The PDK used here is ASAP7 with modified .lib files: the timing, capacitance and power values were changed, while the .lef, .gds and wire RC files are unchanged. All results below are for the modified .lib, and differ from what the original PDK gives.

## config.mk

```make
export PLATFORM = asap7
export DESIGN_NAME = secded_scrubber
export DESIGN_NICKNAME = d
export VERILOG_FILES = /design/src/rtl/secded_pkg.sv /design/src/rtl/secded_check.sv /design/src/rtl/secded_scrubber.sv
export SDC_FILE = /design/constraint.sdc
export NUM_CORES = 1
export LEC_CHECK = 0
export BUFFER_PORTS_ARGS = -buffer_cell BUFx2_ASAP7_75t_R
export CAP_MARGIN = 10
export CORE_MARGIN = 1
export CORE_UTILIZATION = 51
export CORNER = TC
export CTS_CLUSTER_DIAMETER = 20
export DETAILED_ROUTE_END_ITERATION = 7
export HOLD_SLACK_MARGIN = 15.0
export PLACE_DENSITY = 0.78
export SYNTH_ARGS = -nofsm -noshare
export SYNTH_HDL_FRONTEND = slang
export SYNTH_SLANG_ARGS = --single-unit
export TC_NLDM_LIB_FILES = /design/modified/asap7sc7p5t_AO_RVT_TT_nldm_211120.lib /design/modified/asap7sc7p5t_INVBUF_RVT_TT_nldm_220122.lib /design/modified/asap7sc7p5t_OA_RVT_TT_nldm_211120.lib /design/modified/asap7sc7p5t_SIMPLE_RVT_TT_nldm_211120.lib /design/modified/asap7sc7p5t_SEQ_RVT_TT_nldm_220123.lib
```

## constraint.sdc

```tcl
# times in ps, capacitances in fF
create_clock -name clock -period 290 [get_ports clock]
set_clock_uncertainty 20 [all_clocks]
set_input_delay 29 -clock clock [delete_from_list [all_inputs] [get_ports clock]]
set_output_delay 29 -clock clock [all_outputs]
set_load 1 [all_outputs]
```

## src/rtl/secded_pkg.sv

```systemverilog
`default_nettype none
// ============================================================================
//  Module   : secded_pkg
//  Purpose  : Shared types for the 13-bit SECDED scrubber: codeword and
//             syndrome types and the scrubber state enumeration.
//  Revision : 1.0  initial release
// ============================================================================
package secded_pkg;

  localparam int CW_BITS = 13;

  typedef logic [CW_BITS-1:0] codeword_t;
  typedef logic [3:0]         syndrome_t;

  typedef enum logic [2:0] {
    IDLE  = 3'd0,
    READ  = 3'd1,
    WAIT  = 3'd2,
    CHECK = 3'd3,
    WRITE = 3'd4,
    NEXT  = 3'd5,
    DONE  = 3'd6
  } scrub_state_t;

endpackage
`default_nettype wire

```

## src/rtl/secded_check.sv

```systemverilog
`default_nettype none
// ============================================================================
//  Module   : secded_check
//  Purpose  : Combinational SECDED decoder. Hamming syndrome over positions
//             1..12, overall parity in bit 0. Flags correctable and
//             uncorrectable words and returns the corrected codeword.
//  Revision : 1.0  initial release
// ============================================================================
module secded_check
  import secded_pkg::*;
(
  input  codeword_t cw,
  output syndrome_t syndrome,
  output logic      single_err,
  output logic      double_err,
  output codeword_t corrected
);

  logic w_parity;

  // Syndrome bit n is the parity of every position whose index has bit n set.
  always_comb begin
    syndrome[0] = cw[1] ^ cw[3] ^ cw[5]  ^ cw[7]  ^ cw[9]  ^ cw[11];
    syndrome[1] = cw[2] ^ cw[3] ^ cw[6]  ^ cw[7]  ^ cw[10] ^ cw[11];
    syndrome[2] = cw[4] ^ cw[5] ^ cw[6]  ^ cw[7]  ^ cw[12];
    syndrome[3] = cw[8] ^ cw[9] ^ cw[10] ^ cw[11] ^ cw[12];
  end

  assign w_parity = ^cw;

  // Odd parity with a syndrome that names a real position (0 means bit 0
  // itself) is a single flip; anything else non-clean is uncorrectable.
  always_comb begin
    single_err = w_parity && (syndrome <= 4'd12);
    double_err = (!w_parity && (syndrome != 4'd0)) ||
                 (w_parity && (syndrome >= 4'd13));
    corrected  = cw ^ (single_err ? (codeword_t'(1) << syndrome) : '0);
  end

endmodule
`default_nettype wire

```

## src/rtl/secded_scrubber.sv

```systemverilog
`default_nettype none
// ============================================================================
//  Module   : secded_scrubber
//  Purpose  : Background scrubber for 13-bit SECDED memory words. Walks
//             addresses 0..DEPTH-1, writes back single-bit corrections and
//             counts/logs uncorrectable words. The host always has priority
//             on the memory port.
//  Options  : SCRUB_AUTO_EN - start a pass automatically after INTERVAL
//             consecutive idle cycles.
//  Revision : 1.0  initial release
// ============================================================================
module secded_scrubber
  import secded_pkg::*;
#(
  parameter int DEPTH    = 16,
  parameter int ADDR_W   = $clog2(DEPTH),
  parameter int INTERVAL = 1024
) (
  input  logic              clock,
  input  logic              reset,
  input  logic              start,
  input  logic              host_req,
  input  logic              host_we,
  input  logic [ADDR_W-1:0] host_addr,
  output logic              mem_re,
  output logic              mem_we,
  output logic [ADDR_W-1:0] mem_addr,
  output codeword_t         mem_wdata,
  input  codeword_t         mem_rdata,
  output logic              busy,
  output logic              done,
  output logic [7:0]        cnt_1bit,
  output logic [7:0]        cnt_2bit,
  output logic              err_valid,
  output logic [ADDR_W-1:0] err_addr
);

  localparam logic [ADDR_W-1:0] c_last_addr = ADDR_W'(DEPTH - 1);

  scrub_state_t      r_state;
  scrub_state_t      w_next;
  logic [ADDR_W-1:0] r_addr;
  logic [ADDR_W-1:0] r_err_addr;
  codeword_t         r_word;
  codeword_t         w_corrected;
  syndrome_t         w_syndrome;
  logic              w_single;
  logic              w_double;
  logic              r_cancel;
  logic              w_host_hit;
  logic              w_go;
  logic              w_auto;
  logic              r_busy;
  logic              r_done;
  logic              r_err_valid;
  logic [7:0]        r_cnt1;
  logic [7:0]        r_cnt2;
  logic              w_unused;

  secded_check u_check (
    .cw         (r_word),
    .syndrome   (w_syndrome),
    .single_err (w_single),
    .double_err (w_double),
    .corrected  (w_corrected)
  );

  // The raw syndrome is not needed here; the decoder already applies it.
  assign w_unused = ^w_syndrome;

  // A host write to the word being scrubbed makes our copy stale.
  assign w_host_hit = host_req & host_we & (host_addr == r_addr);

`ifdef SCRUB_AUTO_EN
  localparam int c_idle_w = $clog2(INTERVAL + 1);
  logic [c_idle_w-1:0] r_idle_cnt;

  // Count consecutive IDLE cycles; restart whenever a pass begins.
  always_ff @(posedge clock) begin
    if (reset || (r_state != IDLE) || w_go) r_idle_cnt <= '0;
    else                                    r_idle_cnt <= r_idle_cnt + c_idle_w'(1);
  end

  assign w_auto = (r_state == IDLE) && (r_idle_cnt == c_idle_w'(INTERVAL - 1));
`else
  assign w_auto = 1'b0;
`endif

  assign w_go = start | w_auto;

  // State register.
  always_ff @(posedge clock) begin
    if (reset) r_state <= IDLE;
    else       r_state <= w_next;
  end

  // Next-state logic and the combinational memory strobes.
  always_comb begin
    w_next = r_state;
    mem_re = 1'b0;
    mem_we = 1'b0;
    case (r_state)
      IDLE:  if (w_go) w_next = READ;
      READ: begin
        mem_re = ~host_req;
        if (!host_req) w_next = WAIT;
      end
      WAIT:  w_next = CHECK;
      CHECK: w_next = w_single ? WRITE : NEXT;
      WRITE: begin
        mem_we = ~host_req & ~r_cancel;
        if (r_cancel || !host_req) w_next = NEXT;
      end
      NEXT:  w_next = (r_addr == c_last_addr) ? DONE : READ;
      DONE:  w_next = IDLE;
      default: w_next = IDLE;
    endcase
  end

  // Datapath: word capture, correction, counters, error log, status flags.
  always_ff @(posedge clock) begin
    if (reset) begin
      r_addr      <= '0;
      r_word      <= '0;
      r_cancel    <= 1'b0;
      r_cnt1      <= '0;
      r_cnt2      <= '0;
      r_err_valid <= 1'b0;
      r_err_addr  <= '0;
      r_busy      <= 1'b0;
      r_done      <= 1'b0;
    end else begin
      r_busy <= (w_next != IDLE);
      r_done <= (w_next == DONE);
      case (r_state)
        IDLE: begin
          if (w_go) begin
            r_addr      <= '0;
            r_cnt1      <= '0;
            r_cnt2      <= '0;
            r_err_valid <= 1'b0;
            r_err_addr  <= '0;
          end
        end
        READ: r_cancel <= 1'b0;
        WAIT: begin
          r_word <= mem_rdata;
          if (w_host_hit) r_cancel <= 1'b1;
        end
        CHECK: begin
          r_word <= w_corrected;
          if (w_host_hit) r_cancel <= 1'b1;
          if (w_single && (r_cnt1 != 8'hFF)) r_cnt1 <= r_cnt1 + 8'd1;
          if (w_double) begin
            if (r_cnt2 != 8'hFF) r_cnt2 <= r_cnt2 + 8'd1;
            r_err_valid <= 1'b1;
            r_err_addr  <= r_addr;
          end
        end
        WRITE: if (w_host_hit) r_cancel <= 1'b1;
        NEXT:  if (r_addr != c_last_addr) r_addr <= r_addr + ADDR_W'(1);
        default: ;
      endcase
    end
  end

  assign mem_addr  = r_addr;
  assign mem_wdata = r_word;
  assign busy      = r_busy;
  assign done      = r_done;
  assign cnt_1bit  = r_cnt1;
  assign cnt_2bit  = r_cnt2;
  assign err_valid = r_err_valid;
  assign err_addr  = r_err_addr;

endmodule
`default_nettype wire

```

## asap7_excerpts/config.mk

```make
# Excerpt of asap7/config.mk
# A value set with ?= is a default, which the design's own settings replace.
export DONT_USE_CELLS          = *x1p*_ASAP7* *xp*_ASAP7*
export DONT_USE_CELLS          += SDF* ICG*
export PLACE_DENSITY ?= 0.60
export MIN_ROUTING_LAYER       ?= M2
export MIN_CLK_ROUTING_LAYER   ?= M4
export MAX_ROUTING_LAYER       ?= M7
```

## asap7_excerpts/tech.lef

```lef
# Excerpt of asap7/lef/asap7_tech_1x_201209.lef
LAYER M1
  TYPE ROUTING ;
  DIRECTION VERTICAL ;
  PITCH 0.036 ;
  WIDTH 0.018 ;
END M1
LAYER M2
  TYPE ROUTING ;
  DIRECTION HORIZONTAL ;
  WIDTH 0.018 ;
  PITCH 0.045 0.036 ;
END M2
LAYER M3
  TYPE ROUTING ;
  DIRECTION VERTICAL ;
  PITCH 0.036 ;
  WIDTH 0.018 ;
END M3
LAYER M4
  TYPE ROUTING ;
  DIRECTION HORIZONTAL ;
  PITCH 0.048 ;
  WIDTH 0.024 ;
END M4
LAYER M5
  TYPE ROUTING ;
  DIRECTION VERTICAL ;
  PITCH 0.048 ;
  WIDTH 0.024 ;
END M5
LAYER M6
  TYPE ROUTING ;
  DIRECTION HORIZONTAL ;
  PITCH 0.064 ;
  WIDTH 0.032 ;
END M6
LAYER M7
  TYPE ROUTING ;
  DIRECTION VERTICAL ;
  PITCH 0.064 ;
  WIDTH 0.032 ;
  TYPE ROUTING ;
  DIRECTION VERTICAL ;
END M7
# Excerpt of asap7/lef/asap7sc7p5t_28_R_1x_220121a.lef
SITE asap7sc7p5t
  CLASS CORE ;
  SIZE 0.054 BY 0.270 ;
END asap7sc7p5t
```

## asap7_excerpts/setRC.tcl

```tcl
# Excerpt of asap7/setRC.tcl
# Resistance in kohm and capacitance in fF, per um of wire. Final timing uses extracted values instead.
set_layer_rc -layer M2 -resistance 4.62311E-02 -capacitance 1.84542E-01
set_layer_rc -layer M3 -resistance 3.63251E-02 -capacitance 1.53955E-01
set_layer_rc -layer M4 -resistance 2.03083E-02 -capacitance 1.89434E-01
set_layer_rc -layer M5 -resistance 1.93005E-02 -capacitance 1.71593E-01
set_layer_rc -layer M6 -resistance 1.18619E-02 -capacitance 1.76146E-01
set_layer_rc -layer M7 -resistance 1.25311E-02 -capacitance 1.47030E-01
set_wire_rc -signal -resistance 3.23151E-02 -capacitance 1.73323E-01
set_wire_rc -clock -resistance 5.13971E-02 -capacitance 1.44549E-01
```

## asap7_excerpts/modified/cells.lib

```liberty
/* modified .lib (not the original values) */
/* An excerpt, not the whole library; the values are the modified ones that the flow read. Cells:
   for some kinds of gate, the type with the most total area after synthesis of the first run. It
   also covers part of the worst setup path after layout of the first run. Some of that path's arcs
   have their delay table, with only the index points near the path's slews and loads. Of an arc's
   conditions, only those that set its delay on the path are kept. Further tables are examples, with
   their first few index points only. All files have the units and conditions of the first. Other
   cells, attributes and tables are omitted. */
/* /design/modified/asap7sc7p5t_AO_RVT_TT_nldm_211120.lib (modified) */
library (asap7sc7p5t_AO_RVT_TT_nldm_211120) {
  delay_model : table_lookup;
  capacitive_load_unit (1,ff);
  leakage_power_unit : "1pW";
  time_unit : "1ps";
  voltage_unit : "1V";
  nom_voltage : 0.7;
  lu_table_template (delay_template_7x7_x1) {
    variable_1 : input_net_transition;
    variable_2 : total_output_net_capacitance;
  }
  power_lut_template (power_template_7x7_x1) {
    variable_1 : input_transition_time;
    variable_2 : total_output_net_capacitance;
  }
  cell (AO221x1_ASAP7_75t_R) {
    area : 0.1458;
    pin (Y) {
      direction : output;
      function : "(A1 * A2) + (B1 * B2) + (C)";
      timing () {
        related_pin : "A2";
        timing_sense : positive_unate;
        timing_type : combinational;
        when : "(A1 * !B1 * !B2 * !C)";
        cell_rise (delay_template_7x7_x1) {
          index_1 ("10, 20");
          index_2 ("0.72, 1.44");
          values ( \
            "14.4501, 16.4082", \
            "15.6489, 17.6095" \
          );
        }
      }
    }
    pin (A1) {
      direction : input;
      capacitance : 0.594607;
      rise_capacitance : 0.5858;
      fall_capacitance : 0.594607;
    }
    pin (A2) {
      direction : input;
      capacitance : 0.551384;
      rise_capacitance : 0.548594;
      fall_capacitance : 0.551384;
    }
    pin (B1) {
      direction : input;
      capacitance : 0.652473;
      rise_capacitance : 0.652233;
      fall_capacitance : 0.652473;
    }
    pin (B2) {
      direction : input;
      capacitance : 0.611042;
      rise_capacitance : 0.611042;
      fall_capacitance : 0.60405;
    }
    pin (C) {
      direction : input;
      capacitance : 0.606889;
      rise_capacitance : 0.598818;
      fall_capacitance : 0.606889;
    }
  }
  cell (AOI21x1_ASAP7_75t_R) {
    area : 0.11664;
    leakage_power () {
      value : 114.263;
    }
    pin (Y) {
      direction : output;
      function : "(!A1 * !B) + (!A2 * !B)";
      internal_power () {
        related_pin : "B";
        when : "(!A1 * !A2)";
        rise_power (power_template_7x7_x1) {
          index_1 ("5, 10, 20");
          index_2 ("0.36, 0.72");
          values ( \
            "0.243511, 0.2473", \
            "0.237996, 0.242708", \
            "0.237744, 0.237685" \
          );
        }
      }
    }
    pin (A1) {
      direction : input;
      capacitance : 1.40178;
      rise_capacitance : 1.38453;
      fall_capacitance : 1.40178;
    }
    pin (A2) {
      direction : input;
      capacitance : 1.21374;
      rise_capacitance : 1.21374;
      fall_capacitance : 1.21271;
    }
    pin (B) {
      direction : input;
      capacitance : 1.42931;
      rise_capacitance : 1.42931;
      fall_capacitance : 1.42682;
    }
  }
}
/* /design/modified/asap7sc7p5t_INVBUF_RVT_TT_nldm_220122.lib (modified) */
library (asap7sc7p5t_INVBUF_RVT_TT_nldm_211120) {
  lu_table_template (delay_template_7x7_x1) {
    variable_1 : input_net_transition;
    variable_2 : total_output_net_capacitance;
  }
  cell (BUFx2_ASAP7_75t_R) {
    area : 0.0729;
    leakage_power () {
      value : 171.897;
    }
    pin (Y) {
      direction : output;
      function : "A";
    }
    pin (A) {
      direction : input;
      capacitance : 0.528936;
      rise_capacitance : 0.528936;
      fall_capacitance : 0.528888;
    }
  }
  cell (BUFx3_ASAP7_75t_R) {
    area : 0.08748;
    pin (Y) {
      direction : output;
      function : "A";
      timing () {
        related_pin : "A";
        timing_sense : positive_unate;
        timing_type : combinational;
        cell_rise (delay_template_7x7_x1) {
          index_1 ("20, 40, 80");
          index_2 ("2.88, 5.76");
          values ( \
            "13.8901, 16.4462", \
            "17.1221, 19.721", \
            "21.5074, 24.1304" \
          );
        }
      }
    }
    pin (A) {
      direction : input;
      capacitance : 0.623294;
      rise_capacitance : 0.623294;
      fall_capacitance : 0.62327;
    }
  }
  cell (INVx1_ASAP7_75t_R) {
    area : 0.04374;
    leakage_power () {
      value : 81.3425;
    }
    pin (Y) {
      direction : output;
      function : "!A";
      timing () {
        related_pin : "A";
        timing_sense : negative_unate;
        timing_type : combinational;
        cell_rise (delay_template_7x7_x1) {
          index_1 ("5, 10");
          index_2 ("0.72, 1.44, 2.88");
          values ( \
            "4.62779, 6.59364, 10.4356", \
            "5.82857, 7.78265, 11.5996" \
          );
        }
      }
    }
    pin (A) {
      direction : input;
      capacitance : 0.750113;
      rise_capacitance : 0.750113;
      fall_capacitance : 0.749773;
    }
  }
}
/* /design/modified/asap7sc7p5t_OA_RVT_TT_nldm_211120.lib (modified) */
library (asap7sc7p5t_OA_RVT_TT_nldm_211120) {
  lu_table_template (delay_template_7x7_x1) {
    variable_1 : input_net_transition;
    variable_2 : total_output_net_capacitance;
  }
  cell (OA21x2_ASAP7_75t_R) {
    area : 0.10206;
    leakage_power () {
      value : 218.721;
    }
    pin (Y) {
      direction : output;
      function : "(A1 * B) + (A2 * B)";
      timing () {
        related_pin : "A1";
        timing_sense : positive_unate;
        timing_type : combinational;
        cell_rise (delay_template_7x7_x1) {
          index_1 ("5, 10, 20");
          index_2 ("1.44, 2.88, 5.76");
          values ( \
            "18.7211, 21.9943, 27.6755", \
            "20.0709, 23.3419, 29.0161", \
            "23.009, 26.2303, 31.9145" \
          );
        }
      }
    }
    pin (A1) {
      direction : input;
      capacitance : 0.709996;
      rise_capacitance : 0.700346;
      fall_capacitance : 0.709996;
    }
    pin (A2) {
      direction : input;
      capacitance : 0.74866;
      rise_capacitance : 0.747423;
      fall_capacitance : 0.74866;
    }
    pin (B) {
      direction : input;
      capacitance : 0.732997;
      rise_capacitance : 0.732997;
      fall_capacitance : 0.723342;
    }
  }
}
/* /design/modified/asap7sc7p5t_SIMPLE_RVT_TT_nldm_211120.lib (modified) */
library (asap7sc7p5t_SIMPLE_RVT_TT_nldm_211120) {
  lu_table_template (delay_template_7x7_x1) {
    variable_1 : input_net_transition;
    variable_2 : total_output_net_capacitance;
  }
  power_lut_template (power_template_7x7_x1) {
    variable_1 : input_transition_time;
    variable_2 : total_output_net_capacitance;
  }
  cell (AND3x1_ASAP7_75t_R) {
    area : 0.08748;
    leakage_power () {
      value : 143.079;
    }
    pin (Y) {
      direction : output;
      function : "(A * B * C)";
      timing () {
        related_pin : "A";
        timing_sense : positive_unate;
        timing_type : combinational;
        cell_rise (delay_template_7x7_x1) {
          index_1 ("5, 10");
          index_2 ("0.72, 1.44");
          values ( \
            "12.0468, 14.1271", \
            "12.7595, 14.8658" \
          );
        }
      }
    }
    pin (A) {
      direction : input;
      capacitance : 0.583857;
      rise_capacitance : 0.583211;
      fall_capacitance : 0.583857;
    }
    pin (B) {
      direction : input;
      capacitance : 0.547485;
      rise_capacitance : 0.547485;
      fall_capacitance : 0.53569;
    }
    pin (C) {
      direction : input;
      capacitance : 0.546767;
      rise_capacitance : 0.546767;
      fall_capacitance : 0.533884;
    }
  }
  cell (NAND2x1_ASAP7_75t_R) {
    area : 0.08748;
    leakage_power () {
      value : 110.395;
    }
    pin (Y) {
      direction : output;
      function : "(!A) + (!B)";
    }
    pin (A) {
      direction : input;
      capacitance : 1.04959;
      rise_capacitance : 1.04959;
      fall_capacitance : 1.01121;
    }
    pin (B) {
      direction : input;
      capacitance : 1.04975;
      rise_capacitance : 1.04817;
      fall_capacitance : 1.04975;
    }
  }
  cell (NAND3x1_ASAP7_75t_R) {
    area : 0.16038;
    pin (Y) {
      direction : output;
      function : "(!A) + (!B) + (!C)";
      timing () {
        related_pin : "C";
        timing_sense : negative_unate;
        timing_type : combinational;
        cell_rise (delay_template_7x7_x1) {
          index_1 ("5, 10, 20");
          index_2 ("1.44, 2.88, 5.76");
          values ( \
            "17.5234, 23.465, 35.1753", \
            "19.2722, 25.2486, 36.9621", \
            "22.8656, 28.9161, 40.6946" \
          );
        }
      }
    }
    pin (A) {
      direction : input;
      capacitance : 1.37119;
      rise_capacitance : 1.37004;
      fall_capacitance : 1.37119;
    }
    pin (B) {
      direction : input;
      capacitance : 1.33595;
      rise_capacitance : 1.33595;
      fall_capacitance : 1.2796;
    }
    pin (C) {
      direction : input;
      capacitance : 1.28048;
      rise_capacitance : 1.28048;
      fall_capacitance : 1.21881;
    }
  }
  cell (NOR2x1_ASAP7_75t_R) {
    area : 0.08748;
    leakage_power () {
      value : 77.9597;
    }
    pin (Y) {
      direction : output;
      function : "(!A * !B)";
      timing () {
        related_pin : "A";
        timing_sense : negative_unate;
        timing_type : combinational;
        cell_rise (delay_template_7x7_x1) {
          index_1 ("5, 10, 20");
          index_2 ("0.72, 1.44, 2.88");
          values ( \
            "5.03291, 6.55435, 9.55161", \
            "5.84828, 7.38173, 10.3946", \
            "7.14286, 8.8492, 11.8782" \
          );
        }
      }
    }
    pin (A) {
      direction : input;
      capacitance : 1.0314;
      rise_capacitance : 0.992655;
      fall_capacitance : 1.0314;
    }
    pin (B) {
      direction : input;
      capacitance : 1.0477;
      rise_capacitance : 1.0477;
      fall_capacitance : 1.04515;
    }
  }
  cell (OR3x1_ASAP7_75t_R) {
    area : 0.08748;
    leakage_power () {
      value : 102.738;
    }
    pin (Y) {
      direction : output;
      function : "(A) + (B) + (C)";
      timing () {
        related_pin : "A";
        timing_sense : positive_unate;
        timing_type : combinational;
        cell_rise (delay_template_7x7_x1) {
          index_1 ("5, 10");
          index_2 ("0.72, 1.44, 2.88");
          values ( \
            "7.98282, 9.819, 13.3084", \
            "8.98824, 10.8209, 14.3159" \
          );
        }
      }
      internal_power () {
        related_pin : "C";
        rise_power (power_template_7x7_x1) {
          index_1 ("5, 10, 20");
          index_2 ("0.72, 1.44");
          values ( \
            "0.12751, 0.132845", \
            "0.122809, 0.128044", \
            "0.117915, 0.122009" \
          );
        }
      }
    }
    pin (A) {
      direction : input;
      capacitance : 0.627;
      rise_capacitance : 0.627;
      fall_capacitance : 0.624777;
    }
    pin (B) {
      direction : input;
      capacitance : 0.586246;
      rise_capacitance : 0.574248;
      fall_capacitance : 0.586246;
    }
    pin (C) {
      direction : input;
      capacitance : 0.586549;
      rise_capacitance : 0.573431;
      fall_capacitance : 0.586549;
    }
  }
  cell (XNOR2x2_ASAP7_75t_R) {
    area : 0.16038;
    leakage_power () {
      value : 234.172;
    }
    pin (Y) {
      direction : output;
      function : "(A * B) + (!A * !B)";
    }
    pin (A) {
      direction : input;
      capacitance : 1.08937;
      rise_capacitance : 1.0846;
      fall_capacitance : 1.08937;
    }
    pin (B) {
      direction : input;
      capacitance : 1.05319;
      rise_capacitance : 1.05319;
      fall_capacitance : 0.936062;
    }
  }
  cell (XOR2x2_ASAP7_75t_R) {
    area : 0.16038;
    pin (Y) {
      direction : output;
      function : "(A * !B) + (!A * B)";
      timing () {
        related_pin : "A";
        timing_sense : negative_unate;
        timing_type : combinational;
        when : "B";
        cell_rise (delay_template_7x7_x1) {
          index_1 ("5, 10, 20");
          index_2 ("1.44, 2.88, 5.76");
          values ( \
            "30.8797, 34.539, 40.7963", \
            "32.4462, 36.0989, 42.3595", \
            "35.5719, 39.1857, 45.4356" \
          );
        }
      }
    }
    pin (A) {
      direction : input;
      capacitance : 1.03134;
      rise_capacitance : 0.939845;
      fall_capacitance : 1.03134;
    }
    pin (B) {
      direction : input;
      capacitance : 1.08867;
      rise_capacitance : 1.08867;
      fall_capacitance : 1.08006;
    }
  }
}
/* /design/modified/asap7sc7p5t_SEQ_RVT_TT_nldm_220123.lib (modified) */
library (asap7sc7p5t_SEQ_RVT_TT_nldm_220123) {
  lu_table_template (delay_template_7x7) {
    variable_1 : input_net_transition;
    variable_2 : total_output_net_capacitance;
  }
  power_lut_template (passive_power_template_7x1) {
    variable_1 : input_transition_time;
  }
  cell (DFFHQNx1_ASAP7_75t_R) {
    area : 0.2916;
    leakage_power () {
      value : 333.119;
    }
    pin (QN) {
      direction : output;
      function : "IQN";
      timing () {
        related_pin : "CLK";
        timing_sense : non_unate;
        timing_type : rising_edge;
        cell_rise (delay_template_7x7) {
          index_1 ("20, 40");
          index_2 ("0.72, 1.44, 2.88, 5.76");
          values ( \
            "28.0096, 30.6447, 34.9308, 42.1165", \
            "30.926, 33.5623, 37.8515, 45.0349" \
          );
        }
      }
    }
    pin (CLK) {
      direction : input;
      capacitance : 0.59342;
      rise_capacitance : 0.593084;
      fall_capacitance : 0.59342;
      internal_power () {
        when : "(!D * !QN)";
        fall_power (passive_power_template_7x1) {
          index_1 ("5, 10, 20");
          values ( \
            "0.757465, 0.752935, 0.745148" \
          );
        }
      }
    }
    pin (D) {
      direction : input;
      capacitance : 0.698528;
      rise_capacitance : 0.698528;
      fall_capacitance : 0.694632;
    }
    ff (IQN,IQNN) {
      clocked_on : "CLK";
      next_state : "!D";
    }
  }
}
```

(results with the modified .lib)
# ---- Word level (Yosys, flattened, before mapping)
# Cells that the tools add are included.
# W data, S select, Z words.
dict set report classes {
  add_sub_neg 3
  n_lt_le_gt_ge 2
  eq_ne 17
  n_shift 1
  mux 26
  bitwise 24
  reduce_logical 22
}
# operator n
set op_table {}
lappend op_table {{$mux W8} 4}
lappend op_table {{$pmux W8 S2} 2}
lappend op_table {{$pmux W13 S2} 1}
lappend op_table {{$pmux W3 S6} 1}
lappend op_table {{$xor A1 B1 Y1} 18}
lappend op_table {{$add A8 B1 Y8 const B} 2}
lappend op_table {{$ne A8 B8 Y1 const B} 2}
lappend op_table {{$pmux W4 S2} 2}
lappend op_table {{$mux W13} 1}
lappend op_table {{$reduce_xor A13 Y1} 1}
lappend op_table {{$shl A1 B4 Y13 const A} 1}
lappend op_table {{$xor A13 B13 Y13} 1}
lappend op_table {{$mux W3} 4}
lappend op_table {{$mux W4} 3}
lappend op_table {{$eq A3 B3 Y1 const B} 3}
lappend op_table {{$reduce_and A3 Y1} 3}
lappend op_table {{$ne A2 B2 Y1 const B} 4}
lappend op_table {{$reduce_bool A2 Y1} 4}
lappend op_table {{$eq A3 B2 Y1 const B} 2}
lappend op_table {{$mux W1} 6}
lappend op_table {{$add A4 B1 Y4 const B} 1}
lappend op_table {{$eq A4 B4 Y1} 1}
lappend op_table {{$eq A4 B4 Y1 const B} 1}
lappend op_table {{$ge A4 B4 Y1 const B} 1}
lappend op_table {{other kinds (16)} 26}
dict set report word_totals {
  reg_bits 44
  inputBits 22
  output_inout_bits 42
  elab_cells 105
}

# ---- Logic depth before layout (Yosys ltp)
# Gate-level depths: netlist of the first run.
dict set report depth {
  word_depth 10
  depth_mapped 10
  mapped_depth_nobuf 8
}

# ---- Cells and area by module
# From an unflattened synthesis of the first run, not the netlist that was laid out.
dict set report unflattened {
  cells_unflattened 366
  area_unflattened_um2 44.804
}
# mod n_inst cells_each area_per_inst_um2 seq_area_each_um2
set modules_own_cells {}
lappend modules_own_cells {secded_scrubber 1 299 35.823 12.830}
lappend modules_own_cells {secded_check 1 67 8.981 0.000}

# ---- Least setup slack after synthesis of the first run
# Ideal clock, no wire load.
dict set report synth_path {
  path_kind {reg2reg}
  startpoint {register r_word[0], in the netlist mem_wdata[0]}
  endpoint {register r_cnt2[3], in the netlist cnt_2bit[3]}
  setup_time_ps 7.8
  arrival_time_ps 256.0
  required_time_ps 262.2
  slack_ps 6.2
  path_stages_with_launch 9
  n_path_buf 0
  synth_period_minus_slack_ps 283.8
  path_cell_list {DFFHQNx1 XNOR2x2 XOR2x2 XNOR2x1 XNOR2x1 NAND2x2 NAND3x1 AO221x1 AO33x2}
}
dict set report synth_between {
  elab_chain_cells 6
  word_cells_on_any_way 7
  classes_between {1 x eq/ne; 6 x reduce/logical}
}
# element line_no
set synth_rtl {}
lappend synth_rtl {{from (decl)} secded_scrubber.sv:44} ;# codeword_t r_word;
lappend synth_rtl {{from (signal assigned)} secded_scrubber.sv:147} ;# r_word <= mem_rdata;
lappend synth_rtl {{from (signal assigned)} secded_scrubber.sv:151} ;# r_word <= w_corrected;
lappend synth_rtl {{$reduce_xor A13 Y1 *} secded_check.sv:29} ;# assign w_parity = ^cw;
lappend synth_rtl {{$logic_not A1 Y1} secded_check.sv:35} ;# double_err = (!w_parity && (syndrome != 4'd0)) ||
lappend synth_rtl {{$logic_and A1 B1 Y1} secded_check.sv:35}
lappend synth_rtl {{$logic_or A1 B1 Y1 *} secded_check.sv:35}
lappend synth_rtl {{$ne A2 B1 Y1 (no source line) *} n/a}
lappend synth_rtl {{$reduce_and A4 Y1 (no source line) *} n/a}
lappend synth_rtl {{to (signal assigned)} secded_scrubber.sv:155} ;# if (r_cnt2 != 8'hFF) r_cnt2 <= r_cnt2 + 8'd1;
lappend synth_rtl {{to (decl)} secded_scrubber.sv:57} ;# logic [7:0] r_cnt2;
# Mark *: on every way between the ends. The rest lies on a longest branch, timed or not.
# A chain may end at the register's enable or synchronous reset.

# ---- Worst setup path after layout of the first run
dict set report layout_path {
  startpoint {register r_word[0], in the netlist mem_wdata[0]}
  endpoint {register r_cnt2[6], in the netlist cnt_2bit[6]}
}
# Same word-level chain as after synthesis.

# ---- The excerpt's cells in the synthesized netlist of the first run
# cell n total_area_um2
set synth_cell_usage {}
lappend synth_cell_usage {DFFHQNx1 44 12.830}
lappend synth_cell_usage {AOI21x1 31 3.616}
lappend synth_cell_usage {OR3x1 36 3.149}
lappend synth_cell_usage {AND3x1 31 2.712}
lappend synth_cell_usage {INVx1 53 2.318}
lappend synth_cell_usage {XNOR2x2 13 2.085}
lappend synth_cell_usage {OA21x2 13 1.327}
lappend synth_cell_usage {BUFx2 17 1.239}
lappend synth_cell_usage {AO221x1 8 1.166}
lappend synth_cell_usage {NOR2x1 12 1.050}
lappend synth_cell_usage {NAND2x1 8 0.700}
lappend synth_cell_usage {NAND3x1 2 0.321}
lappend synth_cell_usage {XOR2x2 2 0.321}
lappend synth_cell_usage {{types not in the excerpt (18)} 85 10.381}
lappend synth_cell_usage {{all cells} 355 43.215}

# ---- Worst setup path after layout of the first run, arc by arc
# Loads are pin plus wire capacitance. Wire resistance can move a delay away from a plain table lookup.
dict set report layout_launch {
  path_kind {reg2reg}
  launch_clock_arrival_ps 34.8
}
# cell arc edges input_wire_delay_ps in_slew_ps fanout load_fF cell_delay_ps
set layout_path_arcs {}
lappend layout_path_arcs {DFFHQNx1 {CLK to QN} {rise to rise} 0.0 29.7 2 1.95 33.5}
lappend layout_path_arcs {XNOR2x2 {A to Y} {rise to fall} 0.2 16.0 2 2.17 37.5}
lappend layout_path_arcs {XOR2x2 {A to Y} {fall to rise} 0.1 14.1 3 3.22 38.0}
lappend layout_path_arcs {XNOR2x1 {A to Y} {rise to rise} 0.2 19.9 3 3.23 28.6}
lappend layout_path_arcs {XNOR2x1 {A to Y} {rise to rise} 0.3 34.7 3 3.52 33.0}
lappend layout_path_arcs {NAND2x2 {A to Y} {rise to fall} 0.3 38.4 3 2.58 15.4}
lappend layout_path_arcs {NAND3x1 {C to Y} {fall to rise} 0.2 15.6 3 2.25 24.6}
lappend layout_path_arcs {BUFx3 {A to Y} {rise to rise} 0.2 36.4 7 5.17 18.4}
lappend layout_path_arcs {AO221x1 {A2 to Y} {rise to rise} 0.4 12.6 1 0.72 14.8}
lappend layout_path_arcs {AO33x2 {A3 to Y} {rise to rise} 0.1 7.5 1 0.80 15.6}
dict set report layout_path_end {
  arrival_time_ps 296.2
  required_time_ps 298.2
  slack_ps 2.0
}

(results with the modified .lib)
==> impl_metrics.json, run 1 <==
{
  "status": "completed",
  "layout-drive-gt1-share": 0.4203,
  "grt_pass1_wl_mm": 1.584,
  "pin_count": 64,
  "overflow": 0,
  "cts_tree": "built",
  "ys_seq_area_frac": 0.2969,
  "place_congestion": 0.5467,
  "fin_setup_tns_ps": 0,
  "cp-end-kind": "flip-flop",
  "dp_slack_ps": 3.344,
  "layout_common_cells": "BUFx2, INVx1, DFFHQNx1",
  "drt_iter0_markers": 86,
  "synth_seq_cells": 44,
  "drcViolationCount": 0,
  "syn-instance-count": 355,
  "clkTransAtPathRegs_ps": 30,
  "track_usage": 0.09587,
  "viasPerCell": 6.821,
  "worstPathMaxFanout": 7,
  "arrival_ps": 296,
  "insertion_delay_ps": 35,
  "final_common_cell": "BUFx2",
  "clock_sinks": 44,
  "layout.nets": 504,
  "grt_pass1_vias": 3580,
  "yosysUniqueCellTypes": 31,
  "vias": 3745,
  "drt-m2-wl_um": 328,
  "power.leakage_nw": 66.14,
  "wl_um": 972,
  "clockBufferDepth": 2,
  "worst-setup-path-type": "reg2reg",
  "fin_crit_ps": 288.0,
  "hp-class": "reg2reg",
  "initial_core_util": 0.5315,
  "setup_viol": 0,
  "syn_nets": 377,
  "numCtsBuffers": 5,
  "drtAntennaViolNets": 0,
  "slew_headroom": 0.6988,
  "avgSynthCellArea_sq_um": 0.1217,
  "required_ps": 298,
  "wl_m3_um": 516,
  "post-route-period-util": 0.9929,
  "hold_viol_final": 0,
  "setup_ws_ps": 2.045,
  "die-area_sq_um": 125.6,
  "synthTopCellsByArea": "DFFHQNx1, AOI21x1, OR3x1",
  "synth_top_area_cell": "DFFHQNx1",
  "io_buffers": 63,
  "finalMaxSlewViolations": 0,
  "routedWlPerCell_um": 1.770,
  "chipWidth_um": 11.21,
  "synth_top_area_share": 0.2969,
  "first_pass_iters": 4,
  "core_sq_um": 81.31,
  "grt_max_degree": 24,
  "rr_worst_depth": 9,
  "area.sequential_sq_um": 12.83,
  "antennaDiodeCount": 0,
  "worstMarginPinSlew_ps": 96.38,
  "cts_root_buffer": "BUFx2",
  "rsz0062_at_grt": "true",
  "ys_warn_count": 1,
  "maxCapViolCount": 0,
  "cellPowerDensity_nw_per_um2": 10970,
  "fmaxAchievable_mhz": 3473,
  "route.m4.wl_um": 96,
  "n_fill_cell": 430,
  "start_kind": "flip-flop",
  "multi_input_area_sq_um": 26.54,
  "fp-row-count": 33,
  "hpwl_um": 695.5,
  "syn_to_final_growth_pct": 26.55,
  "max-vdd-ir-drop_mv": 4.213,
  "holdPathStages": 2,
  "cts_resized": 0,
  "top_layer_used": "M5",
  "fin_util": 0.6726,
  "h-tree-depth": 2,
  "die_h_um": 11.21,
  "syn-cell-area_sq_um": 43.22
}
-- logic make-up after synthesis --
logic type	synth area share
AOI/OAI and AO/OA	0.2638
DFF	0.2969
xor gates and xnor gates	0.09615
and+or+nand+nor	0.2540
buffers and inverters	0.08907
-- path summary, 6_finish.rpt --
kind | slack [ps] | to | start
max | 2 | cnt_2bit[6]$_SDFFE_PP0P_ | mem_wdata[0]$_SDFFE_PP0P_
min | 15 | err_addr[0]$_SDFFE_PP0P_ | err_addr[0]$_SDFFE_PP0P_
max reg2reg | 2 | cnt_2bit[6]$_SDFFE_PP0P_ | mem_wdata[0]$_SDFFE_PP0P_
min reg2reg | 15 | err_addr[0]$_SDFFE_PP0P_ | err_addr[0]$_SDFFE_PP0P_
-- per-layer routing --
| metal | up-vias | global-route usage |
|---|---|---|
| M1 | 1481 | - |
| M2 | 1988 | 0.1982 |
| M3 | 233 | 0.2102 |
| M4 | 43 | 0.03182 |
| M5 | 0 | 0.02192 |
| M6 | 0 | 0 |
| M7 | - | 0 |
-- area by class of cell --
type,count,share of cell area
timing repair buffer,139,0.1911
clock buffer,6,0.009331
inverter,53,0.04239
sequential,44,0.2346
clock inverter,2,0.002133
multi-input combinational,239,0.4852
tap,66,0.03519
-- worst max-delay path: stages (launching register included) --
cell and delay (ps):
DFFHQNx1 34, XNOR2x2 38, XOR2x2 38, XNOR2x1 29, XNOR2x1 33, NAND2x2 15
NAND3x1 25, BUFx3 18, AO221x1 15, AO33x2 16
-- registers in the layout, summed over array words and instances (netlist names) --
| register | flops |
|---|---|
| cnt_2bit | 8 |
| mem_wdata | 13 |
| busy | 1 |
| mem_addr | 4 |
| cnt_1bit | 8 |
| done | 1 |
| err_addr | 4 |
| r_cancel | 1 |
| err_valid | 1 |
| r_state | 3 |
-- where the power goes --
| group | switching [mW] | internal (mW) |
|---|---|---|
| Clock | 0.0692 | 0.0338 |
| Sequential | 0.00584 | 0.248 |
| Combinational | 0.132 | 0.111 |
| Total | 0.207 | 0.393 |
-- cells in the mapped netlist, drive strengths merged --
cell type / number
OA21: 13
AO221: 8
OA211: 5
AND5: 4
NOR2: 12
INV: 53
AOI22: 10
XNOR2: 22
OR4: 3
BUF: 19
AO22: 5
XOR2: 3
OAI21: 3
OR5: 1
NAND2: 11
AO33: 5
AO21: 12
AOI21: 31
AND4: 4
AND2: 10
OR3: 36
NAND3: 2
OR2: 5
AOI211: 2
AND3: 31
DFFHQN: 44
AO32: 1
-- stage by stage --
| stage | std cells | power, mW | cell area [sq um] | hold WS, ps |
|---|---|---|---|---|
| final | 549 | 0.5999 | 54.69 | 15.18 |
| after floorplan | 355 | 0.4395 | 43.22 | 8.826 |
| after detailed placement | 478 | 0.4787 | 49.34 | 10.17 |
| after global routing | 549 | 0.6136 | 54.69 | 15.53 |
| after CTS | 540 | 0.5875 | 53.90 | 15.36 |
| after global placement | 478 | 0.4763 | 49.34 | 9.737 |
-- timing repair --
action | in CTS | in global routing
endpoints found under the hold margin | 26 | 0
setup endpoints to repair | 0 | 8
hold buffers | 54 | 0
setup buffers | 0 | 9
(Power assumes the default switching activity.)
==> inputs of run 2 (changes only) <==
--- a/config.mk
+++ b/config.mk
@@ -7,6 +7,7 @@
 export LEC_CHECK = 0
 export BUFFER_PORTS_ARGS = -buffer_cell BUFx2_ASAP7_75t_R
 export CAP_MARGIN = 10
+export CORE_ASPECT_RATIO = 2
 export CORE_MARGIN = 1
 export CORE_UTILIZATION = 51
 export CORNER = TC
(results with the modified .lib)
==> impl_metrics.json, run 2 (synthesis results as in run 1) <==
{
  "layout-drive-gt1-share": 0.4105,
  "routedWlPerCell_um": 1.773,
  "p_switching_mw": 0.2173,
  "wl_mm": 1.009,
  "chipWidth_um": 8.509,
  "cp_slowest_cell": "XOR2x2",
  "crit_family": "XOR/XNOR gates",
  "layout_common_cells": "BUFx2, INVx1, DFFHQNx1",
  "n_fill_cell": 431,
  "setup_viol": 0,
  "dp_slack_ps": 6.478,
  "power.leakage_nw": 65.59,
  "grt_max_degree": 28,
  "antennaDiodeCount": 0,
  "grt_pass1_wl_mm": 1.602,
  "cp-end-kind": "flip-flop",
  "viasPerCell": 6.483,
  "worst-setup-path-type": "reg2reg",
  "pwr-share-clk": 0.246,
  "layout.nets": 496,
  "dp.cells": 503,
  "cts_root_buffer": "BUFx4",
  "pin_count": 64,
  "maxCapViolCount": 0,
  "clock_sinks": 44,
  "hpwl_um": 757.4,
  "overflow": 0,
  "drt_iter0_markers": 48,
  "critPathMaxStageDelay_ps": 44,
  "arrival_ps": 294,
  "status": "completed",
  "post-route-period-util": 0.9840,
  "cts_tree": "built",
  "drt-m2-wl_um": 277,
  "wl_m3_um": 613,
  "slew_headroom": 0.6955,
  "core_sq_um": 82.23,
  "required_ps": 299,
  "power_frac_seq": 0.389,
  "worstPathMaxFanout": 9,
  "cp_common_cell": "XNOR2x1",
  "drtAntennaViolNets": 0,
  "hold_viol_final": 0,
  "die-area_sq_um": 127.8,
  "insertion_delay_ps": 37,
  "cellPowerDensity_nw_per_um2": 11870,
  "switching_share": 0.3308,
  "start_kind": "flip-flop",
  "vias": 3689,
  "fin_cells": 569,
  "route.m4.wl_um": 70,
  "initial_core_util": 0.5255,
  "intPower_mw": 0.4397,
  "hp-class": "reg2reg",
  "clockBufferDepth": 2,
  "die_h_um": 15.02,
  "finalMaxSlewViolations": 0,
  "numCtsBuffers": 5,
  "clkTransAtPathRegs_ps": 22,
  "place_congestion": 0.5140,
  "track_usage": 0.09953,
  "worstMarginPinSlew_ps": 97.43,
  "grt_pass1_vias": 3616,
  "fin_crit_ps": 285.4,
  "drcViolationCount": 0,
  "io_buffers": 63,
  "crit_buf_inv": 1,
  "setup_ws_ps": 4.637,
  "fmaxAchievable_mhz": 3504,
  "cp_cell_sequence": "XOR2x1, XOR2x2, XNOR2x1, XNOR2x1, NAND2x2, NAND3x1, BUFx3, AO221x1, AO33x2",
  "fp-row-count": 47,
  "final_common_cell": "BUFx2",
  "combPwrFrac": 0.365,
  "syn_to_final_growth_pct": 28.07,
  "max-vdd-ir-drop_mv": 3.566,
  "h-tree-depth": 2,
  "first_pass_iters": 6,
  "largest_reg_flops": 13
}
-- run 2: path summary, 6_finish.rpt --
| path | from | end | slack [ps] | cells after the start |
|---|---|---|---|---|
| setup reg to reg | mem_wdata[6]$_SDFFE_PP0P_ | cnt_2bit[4]$_SDFFE_PP0P_ | 5 | 9 |
| hold reg to reg | err_addr[0]$_SDFFE_PP0P_ | err_addr[0]$_SDFFE_PP0P_ | 16 | 2 |
| hold / removal | err_addr[0]$_SDFFE_PP0P_ | err_addr[0]$_SDFFE_PP0P_ | 16 | 2 |
| setup / recovery | mem_wdata[6]$_SDFFE_PP0P_ | cnt_2bit[4]$_SDFFE_PP0P_ | 5 | 9 |
-- run 2: power groups by stage --
stage / Sequential [mW] / Combinational (mW) / Clock (mW)
6_report: 0.256 / 0.240 / 0.161
4_1_cts: 0.256 / 0.227 / 0.162
3_5_place_dp: 0.266 / 0.211 / 0
2_1_floorplan: 0.264 / 0.175 / 0
3_3_place_gp: 0.265 / 0.208 / 0
5_1_grt: 0.256 / 0.246 / 0.168
-- run 2: metrics by stage --
| step | power, mW | setup TNS [ps] | hold slack (ps) | cell area (sq um) | utilization |
|---|---|---|---|---|---|
| 2_1_floorplan | 0.4395 | 0 | 8.826 | 43.22 | - |
| 3_3_place_gp | 0.4739 | 0 | 9.838 | 49.89 | 0.6067 |
| 3_5_place_dp | 0.4765 | 0 | 10.82 | 49.89 | 0.6067 |
| 4_1_cts | 0.6453 | 0 | 15.72 | 54.91 | 0.6677 |
| 5_1_grt | 0.6704 | -0.9159 | 17.14 | 55.35 | 0.6731 |
| 6_report | 0.6571 | 0 | 15.63 | 55.35 | 0.6731 |
-- run 2: tightest hold or removal path: stages, from the launching register on --
cell and delay, ps:
DFFHQNx1 29, OR3x1 10, AOI21x1 4
-- run 2: timing repair --
item                                    CTS  global route
setup buffers                             0             5
endpoints found under the setup margin    0             7
hold buffers                             53             0
hold endpoints to repair                 24             0
gates resized for setup                   0             0
-- run 2: metal layers --
| metal | GRT usage | part of all wire | up-vias |
|---|---|---|---|
| M2 | 0.1495 | 0.27 | 2000 |
| M7 | 0 | 0 | - |
| M1 | - | - | 1466 |
| M6 | 0 | 0 | 0 |
| M3 | 0.2543 | 0.61 | 177 |
| M5 | 0.03814 | 0.048 | 0 |
| M4 | 0.02830 | 0.069 | 46 |
-- run 2: area by class of cell --
class	count	area (sq um)	area share
repair buffers	131	9.769	0.1765
well taps	94	2.741	0.04953
inverters	53	2.318	0.04189
clock buffers	6	0.9477	0.01712
multi-input cells	239	26.54	0.4795
clock inverters	2	0.2041	0.003688
flip-flops and latches	44	12.83	0.2318
==> inputs of run 3 (changes only) <==
--- a/config.mk
+++ b/config.mk
@@ -8,13 +8,11 @@
 export BUFFER_PORTS_ARGS = -buffer_cell BUFx2_ASAP7_75t_R
 export CAP_MARGIN = 10
 export CORE_ASPECT_RATIO = 2
-export CORE_MARGIN = 1
-export CORE_UTILIZATION = 51
+export CORE_UTILIZATION = 30
 export CORNER = TC
-export CTS_CLUSTER_DIAMETER = 20
+export CTS_CLUSTER_DIAMETER = 30
 export DETAILED_ROUTE_END_ITERATION = 7
 export HOLD_SLACK_MARGIN = 15.0
-export PLACE_DENSITY = 0.78
 export SYNTH_ARGS = -nofsm -noshare
 export SYNTH_HDL_FRONTEND = slang
 export SYNTH_SLANG_ARGS = --single-unit
(results with the modified .lib)
==> impl_metrics.json, run 3 (synthesis results as in run 1) <==
{
  "fin_setup_tns_ps": 0,
  "layout.nets": 492,
  "clock_sinks": 44,
  "power.leakage_nw": 63.96,
  "fin_crit_ps": 281.7,
  "crit_path_end": "cnt_1bit[4]$_SDFFE_PP0P_",
  "arrival_ps": 290,
  "numCtsBuffers": 5,
  "r2r-end": "cnt_1bit[4]$_SDFFE_PP0P_",
  "overflow": 0,
  "die_h_um": 18.97,
  "wl_m3_um": 626,
  "layout-drive-gt1-share": 0.4043,
  "die-area_sq_um": 198.9,
  "drt_iter0_markers": 77,
  "top_layer_used": "M5",
  "insertion_delay_ps": 37,
  "grt_max_degree": 28,
  "fmaxAchievable_mhz": 3550,
  "switching_share": 0.3387,
  "area.sequential_sq_um": 12.83,
  "drt-m2-wl_um": 311,
  "core_sq_um": 141.0,
  "max-vdd-ir-drop_mv": 2.603,
  "pwr-share-clk": 0.188,
  "worstMarginPinSlew_ps": 98.96,
  "holdPathStages": 2,
  "combPwrFrac": 0.386,
  "initial_core_util": 0.3065,
  "worstPathMaxFanout": 6,
  "vias": 3629,
  "layout_common_cells": "BUFx2, INVx1, DFFHQNx1",
  "intPower_mw": 0.3981,
  "syn_to_final_growth_pct": 28.24,
  "viasPerCell": 6.109,
  "track_usage": 0.06420,
  "largest_reg_flops": 13,
  "required_ps": 298,
  "io_buffers": 63,
  "clockBufferDepth": 2,
  "r2r_start": "mem_wdata[1]$_SDFFE_PP0P_",
  "place_congestion": 0.5376,
  "multi_input_area_sq_um": 26.54,
  "routedWlPerCell_um": 1.751,
  "hpwl_um": 812.9,
  "setup_viol": 0,
  "clkTransAtPathRegs_ps": 19,
  "rr_worst_depth": 9,
  "grt_pass1_vias": 3633,
  "cts_root_buffer": "BUFx4",
  "detailed_place.area_sq_um": 50.77,
  "grt_pass1_wl_mm": 1.642,
  "first_pass_iters": 4,
  "start_kind": "flip-flop",
  "fp-row-count": 62,
  "final_common_cell": "BUFx2",
  "wl_mm": 1.040,
  "cp-end-kind": "flip-flop",
  "antennaDiodeCount": 0,
  "rrSetupSlack_ps": 8,
  "p_switching_mw": 0.2039,
  "cellPowerDensity_nw_per_um2": 10860,
  "route.m4.wl_um": 55,
  "hp-class": "reg2reg",
  "worst-setup-path-type": "reg2reg",
  "slew_headroom": 0.6908,
  "rsz0062_at_grt": "false",
  "status": "completed",
  "pin_count": 64,
  "hold_viol_final": 0,
  "maxCapViolCount": 0,
  "worstSetupStartpoint": "mem_wdata[1]$_SDFFE_PP0P_",
  "drcViolationCount": 0,
  "n_fill_cell": 756,
  "post-route-period-util": 0.9714,
  "power_frac_seq": 0.427,
  "cts_tree": "built",
  "fin_area_sq_um": 55.42,
  "chipWidth_um": 10.49,
  "finalMaxSlewViolations": 0,
  "h-tree-depth": 2,
  "drtAntennaViolNets": 0
}
==> run 3: cell count changes in the layout (fill, tap and decap cells not counted) <==
| cell | before | now |
|---|---|---|
| BUFx2 | 116 | 113 |
| INVx2 | 0 | 1 |
| BUFx24 | 1 | 0 |
| INVx5 | 2 | 0 |
==> run 3: power groups by stage <==
stage               clock [mW]  sequential [mW]  combinational (mW)
finish                   0.113            0.257               0.232
global placement             0            0.266               0.210
detailed placement           0            0.266               0.212
global route             0.120            0.257               0.242
floorplan                    0            0.264               0.175
CTS                      0.115            0.257               0.227
==> run 3: cell type report <==
cell class / instances / area share
multi-input combinational: 239 / 0.4788
sequential: 44 / 0.2315
timing repair buffer: 127 / 0.1707
tap: 124 / 0.06525
inverter: 53 / 0.04183
clock buffer: 6 / 0.01079
clock inverter: 1 / 0.001052
==> run 3: timing repair <==
action,4_1_cts,5_1_grt
resized for setup,0,0
hold endpoints to repair,24,0
endpoints found under the setup margin,0,8
hold buffers,50,0
setup buffers,0,4
==> run 3: metal layers <==
metal | GRT usage | vias to the layer above
M1 | - | 1456
M2 | 0.1029 | 1971
M3 | 0.1626 | 159
M4 | 0.01444 | 43
M5 | 0.02503 | 0
M6 | 0 | 0
M7 | 0 | -
==> run 3: worst min-delay path by stage <==
stage | startpoint | endpoint | slack, ps
3_3_place_gp | cnt_2bit[7]$_SDFFE_PP0P_ | cnt_2bit[7]$_SDFFE_PP0P_ | 10
5_1_grt | host_req | r_state[1]$_SDFF_PP0_ | 17
3_5_place_dp | cnt_2bit[7]$_SDFFE_PP0P_ | cnt_2bit[7]$_SDFFE_PP0P_ | 10
4_1_cts | host_req | r_state[1]$_SDFF_PP0_ | 15
6_report | err_addr[3]$_SDFFE_PP0P_ | err_addr[3]$_SDFFE_PP0P_ | 15
2_1_floorplan | cnt_2bit[7]$_SDFFE_PP0P_ | cnt_2bit[7]$_SDFFE_PP0P_ | 9
==> run 3: metrics by stage <==
step	hold slack (ps)	power, mW	worst slack (ps)	cells	utilization
3_5_place_dp	10.19	0.4777	6.253	533	0.3600
3_3_place_gp	9.769	0.4760	9.524	533	0.3600
5_1_grt	16.81	0.6197	3.235	594	0.3930
6_report	15.42	0.6021	8.308	594	0.3930
2_1_floorplan	8.826	0.4395	6.198	355	-
4_1_cts	15.14	0.5991	6.136	590	0.3905
==> run 3: worst max-delay path, cell delays in order (launching register included) <==
cell and delay (ps):
DFFHQNx1 35, XNOR2x2 39, XOR2x2 40, XNOR2x1 28, XNOR2x1 32, AND4x1 25
NOR2x1 13, BUFx3 17, OAI21x1 11, AND3x1 14
